[config.mk]
export PLATFORM = ihp-sg13g2
export DESIGN_NAME = if_sequencer
export DESIGN_NICKNAME = d
export VERILOG_FILES = /design/src/rtl/if_pkg.sv /design/src/rtl/if_sequencer_pc_next_sel.sv /design/src/rtl/if_sequencer.sv
export SDC_FILE = /design/constraint.sdc
export NUM_CORES = 1
export LEC_CHECK = 0
export BUFFER_PORTS_ARGS = -buffer_cell sg13g2_buf_2
export CELL_PAD_IN_SITES_DETAIL_PLACEMENT = 1
export CELL_PAD_IN_SITES_GLOBAL_PLACEMENT = 1
export CORE_MARGIN = 20
export CORE_UTILIZATION = 30
export DETAILED_ROUTE_END_ITERATION = 6
export PLACE_DENSITY = 0.6
export SETUP_SLACK_MARGIN = 0.05
export SLEW_MARGIN = 25
export SYNTH_ARGS = -nofsm -noshare
export SYNTH_HDL_FRONTEND = slang
export SYNTH_SLANG_ARGS = --single-unit
[constraint.sdc]
create_clock -name clk -period 3.8 [get_ports clk]
set_input_delay 0.57 -clock clk [delete_from_list [all_inputs] [get_ports clk]]
set_output_delay 0.57 -clock clk [all_outputs]
set_load 0.1 [all_outputs]
[src/rtl/if_pkg.sv]
// Shared types and constants for the instruction-fetch sequencer.
// Holds the FSM state encoding, PC step and default vectors.
`timescale 1ns/1ps
package if_pkg;

    localparam int          STATE_W        = 2;
    localparam logic [31:0] PC_INC         = 32'd4;
    localparam logic [31:0] DEF_RESET_PC   = 32'h0000_0000;
    localparam logic [31:0] DEF_EXC_VECTOR = 32'h0000_0080;

    typedef enum logic [STATE_W-1:0] {
        ST_BOOT     = 2'd0,
        ST_FETCH    = 2'd1,
        ST_STALL    = 2'd2,
        ST_REDIRECT = 2'd3
    } if_state_e;

    // Instruction addresses are word aligned; low two bits are dropped.
    function automatic logic [31:0] align_word(input logic [31:0] addr);
        return {addr[31:2], 2'b00};
    endfunction

endpackage

[src/rtl/if_sequencer_pc_next_sel.sv]
// Next-PC priority mux: exception > branch > jump > stall hold > pc+4.
// Also flags whether the selected source is a redirect.
`timescale 1ns/1ps
module pc_next_sel
    import if_pkg::*;
#(
    parameter logic [31:0] EXC_VECTOR = DEF_EXC_VECTOR
) (
    input  logic [31:0] i_pc,
    input  logic        i_exc,
    input  logic        i_branch_taken,
    input  logic [31:0] i_branch_target,
    input  logic        i_jump,
    input  logic [31:0] i_jump_target,
    input  logic        i_stall,
    output logic [31:0] o_next_pc,
    output logic        o_redirect
);

    always_comb begin
        o_next_pc  = i_pc + PC_INC;
        o_redirect = 1'b0;
        if (i_exc) begin
            o_next_pc  = align_word(EXC_VECTOR);
            o_redirect = 1'b1;
        end else if (i_branch_taken) begin
            o_next_pc  = align_word(i_branch_target);
            o_redirect = 1'b1;
        end else if (i_jump) begin
            o_next_pc  = align_word(i_jump_target);
            o_redirect = 1'b1;
        end else if (i_stall) begin
            o_next_pc  = i_pc;
        end
    end

endmodule

[src/rtl/if_sequencer.sv]
// Fetch-stage controller: owns the PC, drives the 1-cycle instruction memory,
// and produces IF/ID write-enable, flush and valid plus fetch/bubble counters.
`timescale 1ns/1ps
module if_sequencer
    import if_pkg::*;
#(
    parameter logic [31:0] RESET_PC    = DEF_RESET_PC,
    parameter logic [31:0] EXC_VECTOR  = DEF_EXC_VECTOR,
    parameter int          BOOT_CYCLES = 2
) (
    input  logic               clk,
    input  logic               rst,
    input  logic               stall_i,
    input  logic               branch_taken_i,
    input  logic [31:0]        branch_target_i,
    input  logic               jump_i,
    input  logic [31:0]        jump_target_i,
    input  logic               exc_i,
    output logic [31:0]        pc_o,
    output logic               imem_en_o,
    output logic [31:0]        ifid_pc_o,
    output logic               ifid_valid_o,
    output logic               ifid_we_o,
    output logic               ifid_flush_o,
    output logic [STATE_W-1:0] state_o,
    output logic [31:0]        fetch_cnt_o,
    output logic [31:0]        bubble_cnt_o
);

    localparam logic [3:0] BOOT_LAST = 4'(BOOT_CYCLES - 1);

    if_state_e   r_state;
    if_state_e   w_state_nxt;
    logic [31:0] r_pc;
    logic [31:0] r_inflight_pc;
    logic        r_inflight_v;
    logic [3:0]  r_boot_cnt;
    logic [31:0] r_fetch_cnt;
    logic [31:0] r_bubble_cnt;

    logic [31:0] w_next_pc;
    logic        w_redirect_req;
    logic        w_active;
    logic        w_redirect;
    logic        w_advance;

    pc_next_sel #(
        .EXC_VECTOR (EXC_VECTOR)
    ) u_pc_next_sel (
        .i_pc            (r_pc),
        .i_exc           (exc_i),
        .i_branch_taken  (branch_taken_i),
        .i_branch_target (branch_target_i),
        .i_jump          (jump_i),
        .i_jump_target   (jump_target_i),
        .i_stall         (stall_i),
        .o_next_pc       (w_next_pc),
        .o_redirect      (w_redirect_req)
    );

    // Requests are ignored while booting; a redirect overrides a stall.
    assign w_active   = (r_state != ST_BOOT);
    assign w_redirect = w_active & w_redirect_req;
    assign w_advance  = w_redirect | ~stall_i;

    // Memory enable must follow stall_i in the same cycle so the memory
    // output holds the instruction that IF/ID is refusing to take.
    assign imem_en_o    = w_active & w_advance;
    assign ifid_we_o    = ~w_active | w_advance;
    assign ifid_flush_o = w_redirect;
    assign ifid_valid_o = r_inflight_v & ~w_redirect;

    assign pc_o         = r_pc;
    assign ifid_pc_o    = r_inflight_pc;
    assign state_o      = r_state;
    assign fetch_cnt_o  = r_fetch_cnt;
    assign bubble_cnt_o = r_bubble_cnt;

    always_ff @(posedge clk or posedge rst) begin
        if (rst) begin
            r_state <= ST_BOOT;
        end else begin
            r_state <= w_state_nxt;
        end
    end

    always_comb begin
        w_state_nxt = r_state;
        case (r_state)
            ST_BOOT: begin
                if (r_boot_cnt == BOOT_LAST) begin
                    w_state_nxt = ST_FETCH;
                end
            end
            default: begin
                if (w_redirect) begin
                    w_state_nxt = ST_REDIRECT;
                end else if (stall_i) begin
                    w_state_nxt = ST_STALL;
                end else begin
                    w_state_nxt = ST_FETCH;
                end
            end
        endcase
    end

    always_ff @(posedge clk or posedge rst) begin
        if (rst) begin
            r_pc          <= RESET_PC;
            r_inflight_pc <= 32'd0;
            r_inflight_v  <= 1'b0;
            r_boot_cnt    <= 4'd0;
        end else if (!w_active) begin
            r_boot_cnt <= r_boot_cnt + 4'd1;
        end else begin
            r_pc <= w_next_pc;
            if (w_advance) begin
                // A redirect squashes the fetch issued this cycle.
                r_inflight_pc <= r_pc;
                r_inflight_v  <= ~w_redirect;
            end
        end
    end

    always_ff @(posedge clk or posedge rst) begin
        if (rst) begin
            r_fetch_cnt  <= 32'd0;
            r_bubble_cnt <= 32'd0;
        end else if (ifid_we_o) begin
            if (ifid_valid_o) begin
                r_fetch_cnt <= r_fetch_cnt + 32'd1;
            end else begin
                r_bubble_cnt <= r_bubble_cnt + 32'd1;
            end
        end
    end

endmodule

==> results of run 1 <==
[cell usage after synthesis]
library cell  count
nand4_1          23
nor4_1            4
nand2b_1          9
xnor2_1          52
buf_2             2
a22oi_1          13
buf_8             3
buf_1            39
and2_1           15
xor2_1           24
nor2b_1           7
nor3_1           13
nor2_1           31
mux2_1           22
or2_1             6
buf_4             3
and4_1           13
and3_1           16
a21oi_1          29
inv_1            37
a21o_1           13
tielo             1
a221oi_1         18
nor3_2            2
or3_1             4
nand3b_1          3
nor2_2            1
o21ai_1          47
or4_1             3
nand2_1          53
nor4_2            5
nand3_1          25
dfrbpq_1        131
[worst max-delay path, stage by stage]
cell	delay, ns
buf_2	0.10
or3_1	0.28
o21ai_1	0.40
inv_1	0.23
buf_1	0.21
buf_2	0.24
[cells by family after synthesis]
| kind of cell | Yosys count |
|---|---|
| AND/OR/NAND/NOR | 233 |
| flip-flops | 131 |
| AO/OA/AOI/OAI | 120 |
| buffers and inverters | 84 |
| XOR/XNOR | 76 |
| multiplexers | 22 |
| other | 1 |
[routing by layer]
metal	vias to the layer above	wire length [µm]	GRT usage	part of all wire
Metal1	2937	-	-	-
Metal2	2582	15900	0.167	0.50
Metal3	38	15600	0.128	0.49
Metal4	0	308	0	0.0097
Metal5	-	0	0	0
[power by group through the flow]
stage	registers, µW	logic [µW]	clock network, µW
floorplan	2400	165	0
global placement	2080	634	0
detailed placement	2080	637	0
CTS	2070	637	1790
global route	2080	662	1870
finish	2070	629	1760
[through the flow]
step	instances	hold slack, ns
after floorplan	670	0.258
after global placement	870	0.267
after detailed placement	870	0.272
after CTS	922	0.278
after global routing	922	0.288
final	922	0.276
[cell type report]
type | instances | area, µm² | share of cell area
Clock buffer | 49 | 1500 | 0.0981
Clock inverter | 3 | 16.3 | 0.00106
Inverter | 37 | 201 | 0.0131
Multi-Input combinational cell | 451 | 5020 | 0.327
Sequential cell | 131 | 6420 | 0.418
Tie cell | 4 | 29.0 | 0.00189
Timing Repair Buffer | 247 | 2150 | 0.140
[state kept, by name, indices dropped and copies added, names as in the netlist]
register and flops:
pc_o 30, bubble_cnt_o 32, state_o 2, ifid_pc_o 30, r_boot_cnt 4, r_inflight_v 1, fetch_cnt_o 32
[how the worst max path moves through the flow]
stage,slack [ns],cells past startpoint,to,startpoint
CTS,1.16,6,imem_en_o,branch_taken_i
detailed placement,1.14,6,imem_en_o,branch_taken_i
floorplan,0.78,1,bubble_cnt_o[0],rst
global route,0.99,6,imem_en_o,branch_taken_i
global placement,1.18,6,imem_en_o,branch_taken_i
finish,1.19,6,imem_en_o,branch_taken_i
==> impl_metrics.py, run 1 <==
metrics = {
    "global_routing": {
        "grt_overflow": 0,
        "grt_pass1_vias": 6259,
        "grtUsageTotal": 0.0728,
        "grt_pass1_wl_mm": 47.8,
        "antenna_found_initial": 0,
        "grt_max_degree": 17,
    },
    "drt": {
        "wire_per_inst_um": 34.4,
        "ant_nets": 0,
        "vias_per_cell": 6.03,
        "drt_iter0_markers": 227,
        "routed_wl_mm": 31.7,
        "drt_first_pass_iters": 4,
        "drc_errors": 0,
        "vias": 5557,
    },
    "power": {
        "power_frac_seq": 0.463,
        "cellPowerDensity_mw_per_mm2": 291,
        "switching_share": 0.241,
        "p_clk_frac": 0.395,
        "peakVddDrop_mv": 8.85,
        "internal_power_uw": 3380,
        "cellLeakagePower_uw": 1.53,
        "p_switching_uw": 1070,
        "total_power_uw": 4460,
        "comb_power_share": 0.141,
    },
    "sta": {
        "period_needed_ns": 2.61,
        "slew_violations": 0,
        "max_freq_mhz": 383,
        "setup_violations": 0,
        "setup_tns_ns": 0,
        "layout_setup_ws_ns": 1.19,
        "fin_skew_ns": 0.00770,
        "hold_viol_final": 0,
        "drv_fanout": 1,
        "slew_headroom": 0.803,
        "period_share": 0.687,
        "rsz0062_at_grt": "false",
        "tightest_slew_ns": 0.495,
    },
    "clocking": {
        "cts-resized-gates": 0,
        "cts_hold_buf": 0,
        "clkLatencyLatePin_ns": 0.36,
        "cts.sinks": 131,
        "cts_tree": "done",
        "clock_path_buffers": 3,
        "cts_buffers": 49,
        "cts_root_buf": "buf_8",
        "htreeDepth": 5,
        "post-cts-setup-buffer-count": 0,
        "clk_pin_slew_worst_paths_ns": 0.02,
    },
    "finish": {
        "syn_to_final_growth_pct": 27.1,
        "drive_gt1_frac": 0.273,
        "final_common_cell": "buf_2",
        "n_fill_cell": 2701,
        "final_util": 0.390,
        "fin_area_mm2": 0.0153,
        "nets": 991,
        "num_antenna_cells": 0,
        "final_cell_mix": "buf_2 (195), dfrbpq_1 (131), nand2_1 (53)",
    },
    "floorplanning": {
        "die_h_um": 241,
        "nWellTaps": 0,
        "core.rowCount": 52,
        "io_pins": 204,
        "core_region_area_mm2": 0.0393,
        "die_w_um": 241,
        "start_util": 0.307,
        "fp.dieArea_mm2": 0.0578,
    },
    "logic_synthesis": {
        "muxShareOfSynthArea": 0.0331,
        "yosys_warnings": 1,
        "synth_comb_area_leader": "simple AND/OR/NAND/NOR gates",
        "synth-seq-cells": 131,
        "synth_area_mm2": 0.0121,
        "postSynthCellCount": 667,
        "synth.avg_cell_area_um2": 18.1,
        "yosys.area_share.xor_xnor": 0.0915,
        "synth-seq-area-share": 0.532,
        "yosysTopAreaCell": "dfrbpq_1",
        "synth_area_leaders": "dfrbpq_1 (53%), xnor2_1 (6.3%), o21ai_1 (3.5%)",
        "yosysUniqueCellTypes": 33,
        "synth_compound_area_frac": 0.104,
        "yosys.area_share.simple": 0.187,
        "netlist.area_leader.share": 0.532,
    },
    "setup_path": {
        "path_max_fanout": 8,
        "reg2reg_depth": 7,
        "start_kind": "input pin",
        "critPathRequiredTime_ns": 3.23,
        "r2r_setup_slack_ns": 1.91,
        "endpoint_kind": "output pin",
        "critPathArrivalTime_ns": 2.04,
        "rr_startpoint": "state_o[0]",
        "reg2reg_to": "bubble_cnt_o[31]",
        "crit_type": "in2out",
    },
    "run": {
        "cap_violations": 0,
    },
    "hold_path": {
        "holdPathStages": 1,
        "worstHoldEndpoint": "fetch_cnt_o[31]",
        "min_path_type": "reg2reg",
        "holdCritStartpoint": "fetch_cnt_o[31]",
    },
    "status": {
        "status": "complete, but fails checks",
        "violations": "max-fanout violations",
    },
    "placement": {
        "routabilityCongestion": 0.574,
        "io_buffers": 195,
        "post-dp-hpwl_mm": 25.1,
        "post-place-ws_ns": 1.14,
        "place_area_mm2": 0.0138,
    },
}
Power figures use the tool's default switching activity.
==> inputs of run 2 (changes only) <==
Settings changed: PLACE_DENSITY 0.6 to 0.63.
Clock period 3.8 ns to 2.2 ns, I/O delays scaled along.
==> run 2 against run 1 <==
The flow still finishes with violations (max-fanout violations). Critical path depth did not move. Largest power group unchanged. Clock power grew 73%. Register-to-register slack got worse by 1.4 ns.
==> impl_metrics.py, run 2 (synthesized netlist as in run 1, its figures left out) <==
metrics = {
    "status": {
        "status": "complete, but fails checks",
        "violations": "max-fanout violations",
    },
    "floorplanning": {
        "core.rowCount": 52,
        "io_pins": 204,
        "core_region_area_mm2": 0.0393,
        "nWellTaps": 0,
        "start_util": 0.307,
        "die_w_um": 241,
        "fp.dieArea_mm2": 0.0578,
        "die_h_um": 241,
    },
    "finish": {
        "fin_cells": 935,
        "syn_to_final_growth_pct": 28.3,
        "drive_gt1_frac": 0.276,
        "multi_input_area_mm2": 0.00502,
        "final_common_cell": "buf_2",
        "n_fill_cell": 2708,
        "regArea_mm2": 0.00642,
        "final_util": 0.393,
        "nets": 1004,
        "num_antenna_cells": 0,
        "final_cell_mix": "buf_2 (199), dfrbpq_1 (131), buf_1 (60)",
    },
    "setup_path": {
        "start_kind": "register",
        "crit_type": "reg2reg",
        "cp_slowest_cell": "and4_1",
        "cp_cell_sequence": "and4_1 > nand4_1 > nor4_2 > nand4_1 > a21o_1 > a22oi_1",
        "cp.buffers_inverters": 0,
        "critPathRequiredTime_ns": 2.43,
        "critPathArrivalTime_ns": 1.92,
        "cp_common_cell": "nand4_1",
        "max_stage_delay_ns": 0.31,
        "endpoint_kind": "register",
        "cp_top_family": "simple AND/OR/NAND/NOR gates",
        "path_max_fanout": 8,
    },
    "sta": {
        "fin_skew_ns": 0.00496,
        "hold_viol_final": 0,
        "slew_headroom": 0.877,
        "rsz0062_at_grt": "false",
        "tightest_slew_ns": 0.310,
        "max_freq_mhz": 595,
        "period_share": 0.764,
        "setup_tns_ns": 0,
        "slew_violations": 0,
        "period_needed_ns": 1.68,
        "drv_fanout": 1,
        "setup_violations": 0,
    },
    "placement": {
        "post-dp-hpwl_mm": 25.4,
        "routabilityCongestion": 0.535,
        "dp_cells": 883,
        "io_buffers": 195,
    },
    "power": {
        "cellLeakagePower_uw": 1.51,
        "peakVddDrop_mv": 9.71,
        "total_power_uw": 7700,
        "cellPowerDensity_mw_per_mm2": 498,
    },
    "drt": {
        "routed_wl_mm": 31.9,
        "vias_per_cell": 6.01,
        "drt_iter0_markers": 283,
        "wl_metal4_um": 507,
        "highest_layer": "Metal4",
        "drt_first_pass_iters": 4,
        "vias": 5619,
        "wire_per_inst_um": 34.1,
        "ant_nets": 0,
        "drc_errors": 0,
        "route.metal3.wl_mm": 14.2,
        "wl_metal2_mm": 17.2,
    },
    "global_routing": {
        "antenna_found_initial": 0,
        "grt_pass1_wl_mm": 47.5,
        "grt_pass1_vias": 6205,
        "grt_overflow": 0,
        "grt_max_degree": 17,
        "grtUsageTotal": 0.0729,
    },
    "run": {
        "cap_violations": 0,
    },
    "clocking": {
        "clkLatencyLatePin_ns": 0.37,
        "clk_pin_slew_worst_paths_ns": 0.03,
        "cts_hold_buf": 0,
        "htreeDepth": 5,
        "cts_buffers": 49,
        "post-cts-setup-buffer-count": 0,
        "clock_path_buffers": 3,
        "cts.sinks": 131,
        "cts_root_buf": "buf_8",
        "cts_tree": "done",
        "cts-resized-gates": 0,
    },
    "hold_path": {
        "min_path_type": "in2reg",
    },
}
## run 2: path summary, 6_finish.rpt
kind	start	endpoint	slack [ns]	depth (start not counted)
max in group asynchronous	rst	ifid_pc_o[16]	1.33	5
worst min-delay path	jump_target_i[25]	pc_o[25]	0.17	3
worst min register to register	bubble_cnt_o[31]	bubble_cnt_o[31]	0.27	1
worst max register to register	pc_o[2]	pc_o[30]	0.52	6
worst max-delay path	pc_o[2]	pc_o[30]	0.52	6
min in group asynchronous	rst	fetch_cnt_o[31]	0.36	3
## run 2: final cells by class
cell class	count	share of cell area
sequential	131	0.415
clock buffer	49	0.0972
tie	4	0.00188
timing repair buffer	260	0.148
inverter	37	0.0131
multi-input combinational	451	0.324
clock inverter	3	0.00106
## run 2: where the power goes
group          internal [µW]  switching, µW  total [µW]
combinational            253            836        1090
sequential              3440            126        3570
clock                   2160            888        3050
## run 2: tightest hold or removal path, delay by kind of cell
family	cells	cell delay [ns]
AOI/OAI and AO/OA	2	0.09
buffers and inverters	1	0.05
## run 2: routing by layer
layer	vias up	global-route usage
Metal1	2953	-
Metal2	2617	0.181
Metal3	49	0.118
Metal4	0	0
Metal5	-	0
## run 2: through the flow
| step | instance area, µm² | setup WS (ns) | hold WS [ns] |
|---|---|---|---|
| 3_5_place_dp | 14000 | 0.380 | 0.270 |
| 3_3_place_gp | 14000 | 0.374 | 0.270 |
| 4_1_cts | 15500 | 0.508 | 0.147 |
| 2_1_floorplan | 12100 | 0.345 | 0.258 |
| 5_1_grt | 15500 | 0.405 | 0.151 |
| 6_report | 15500 | 0.518 | 0.174 |
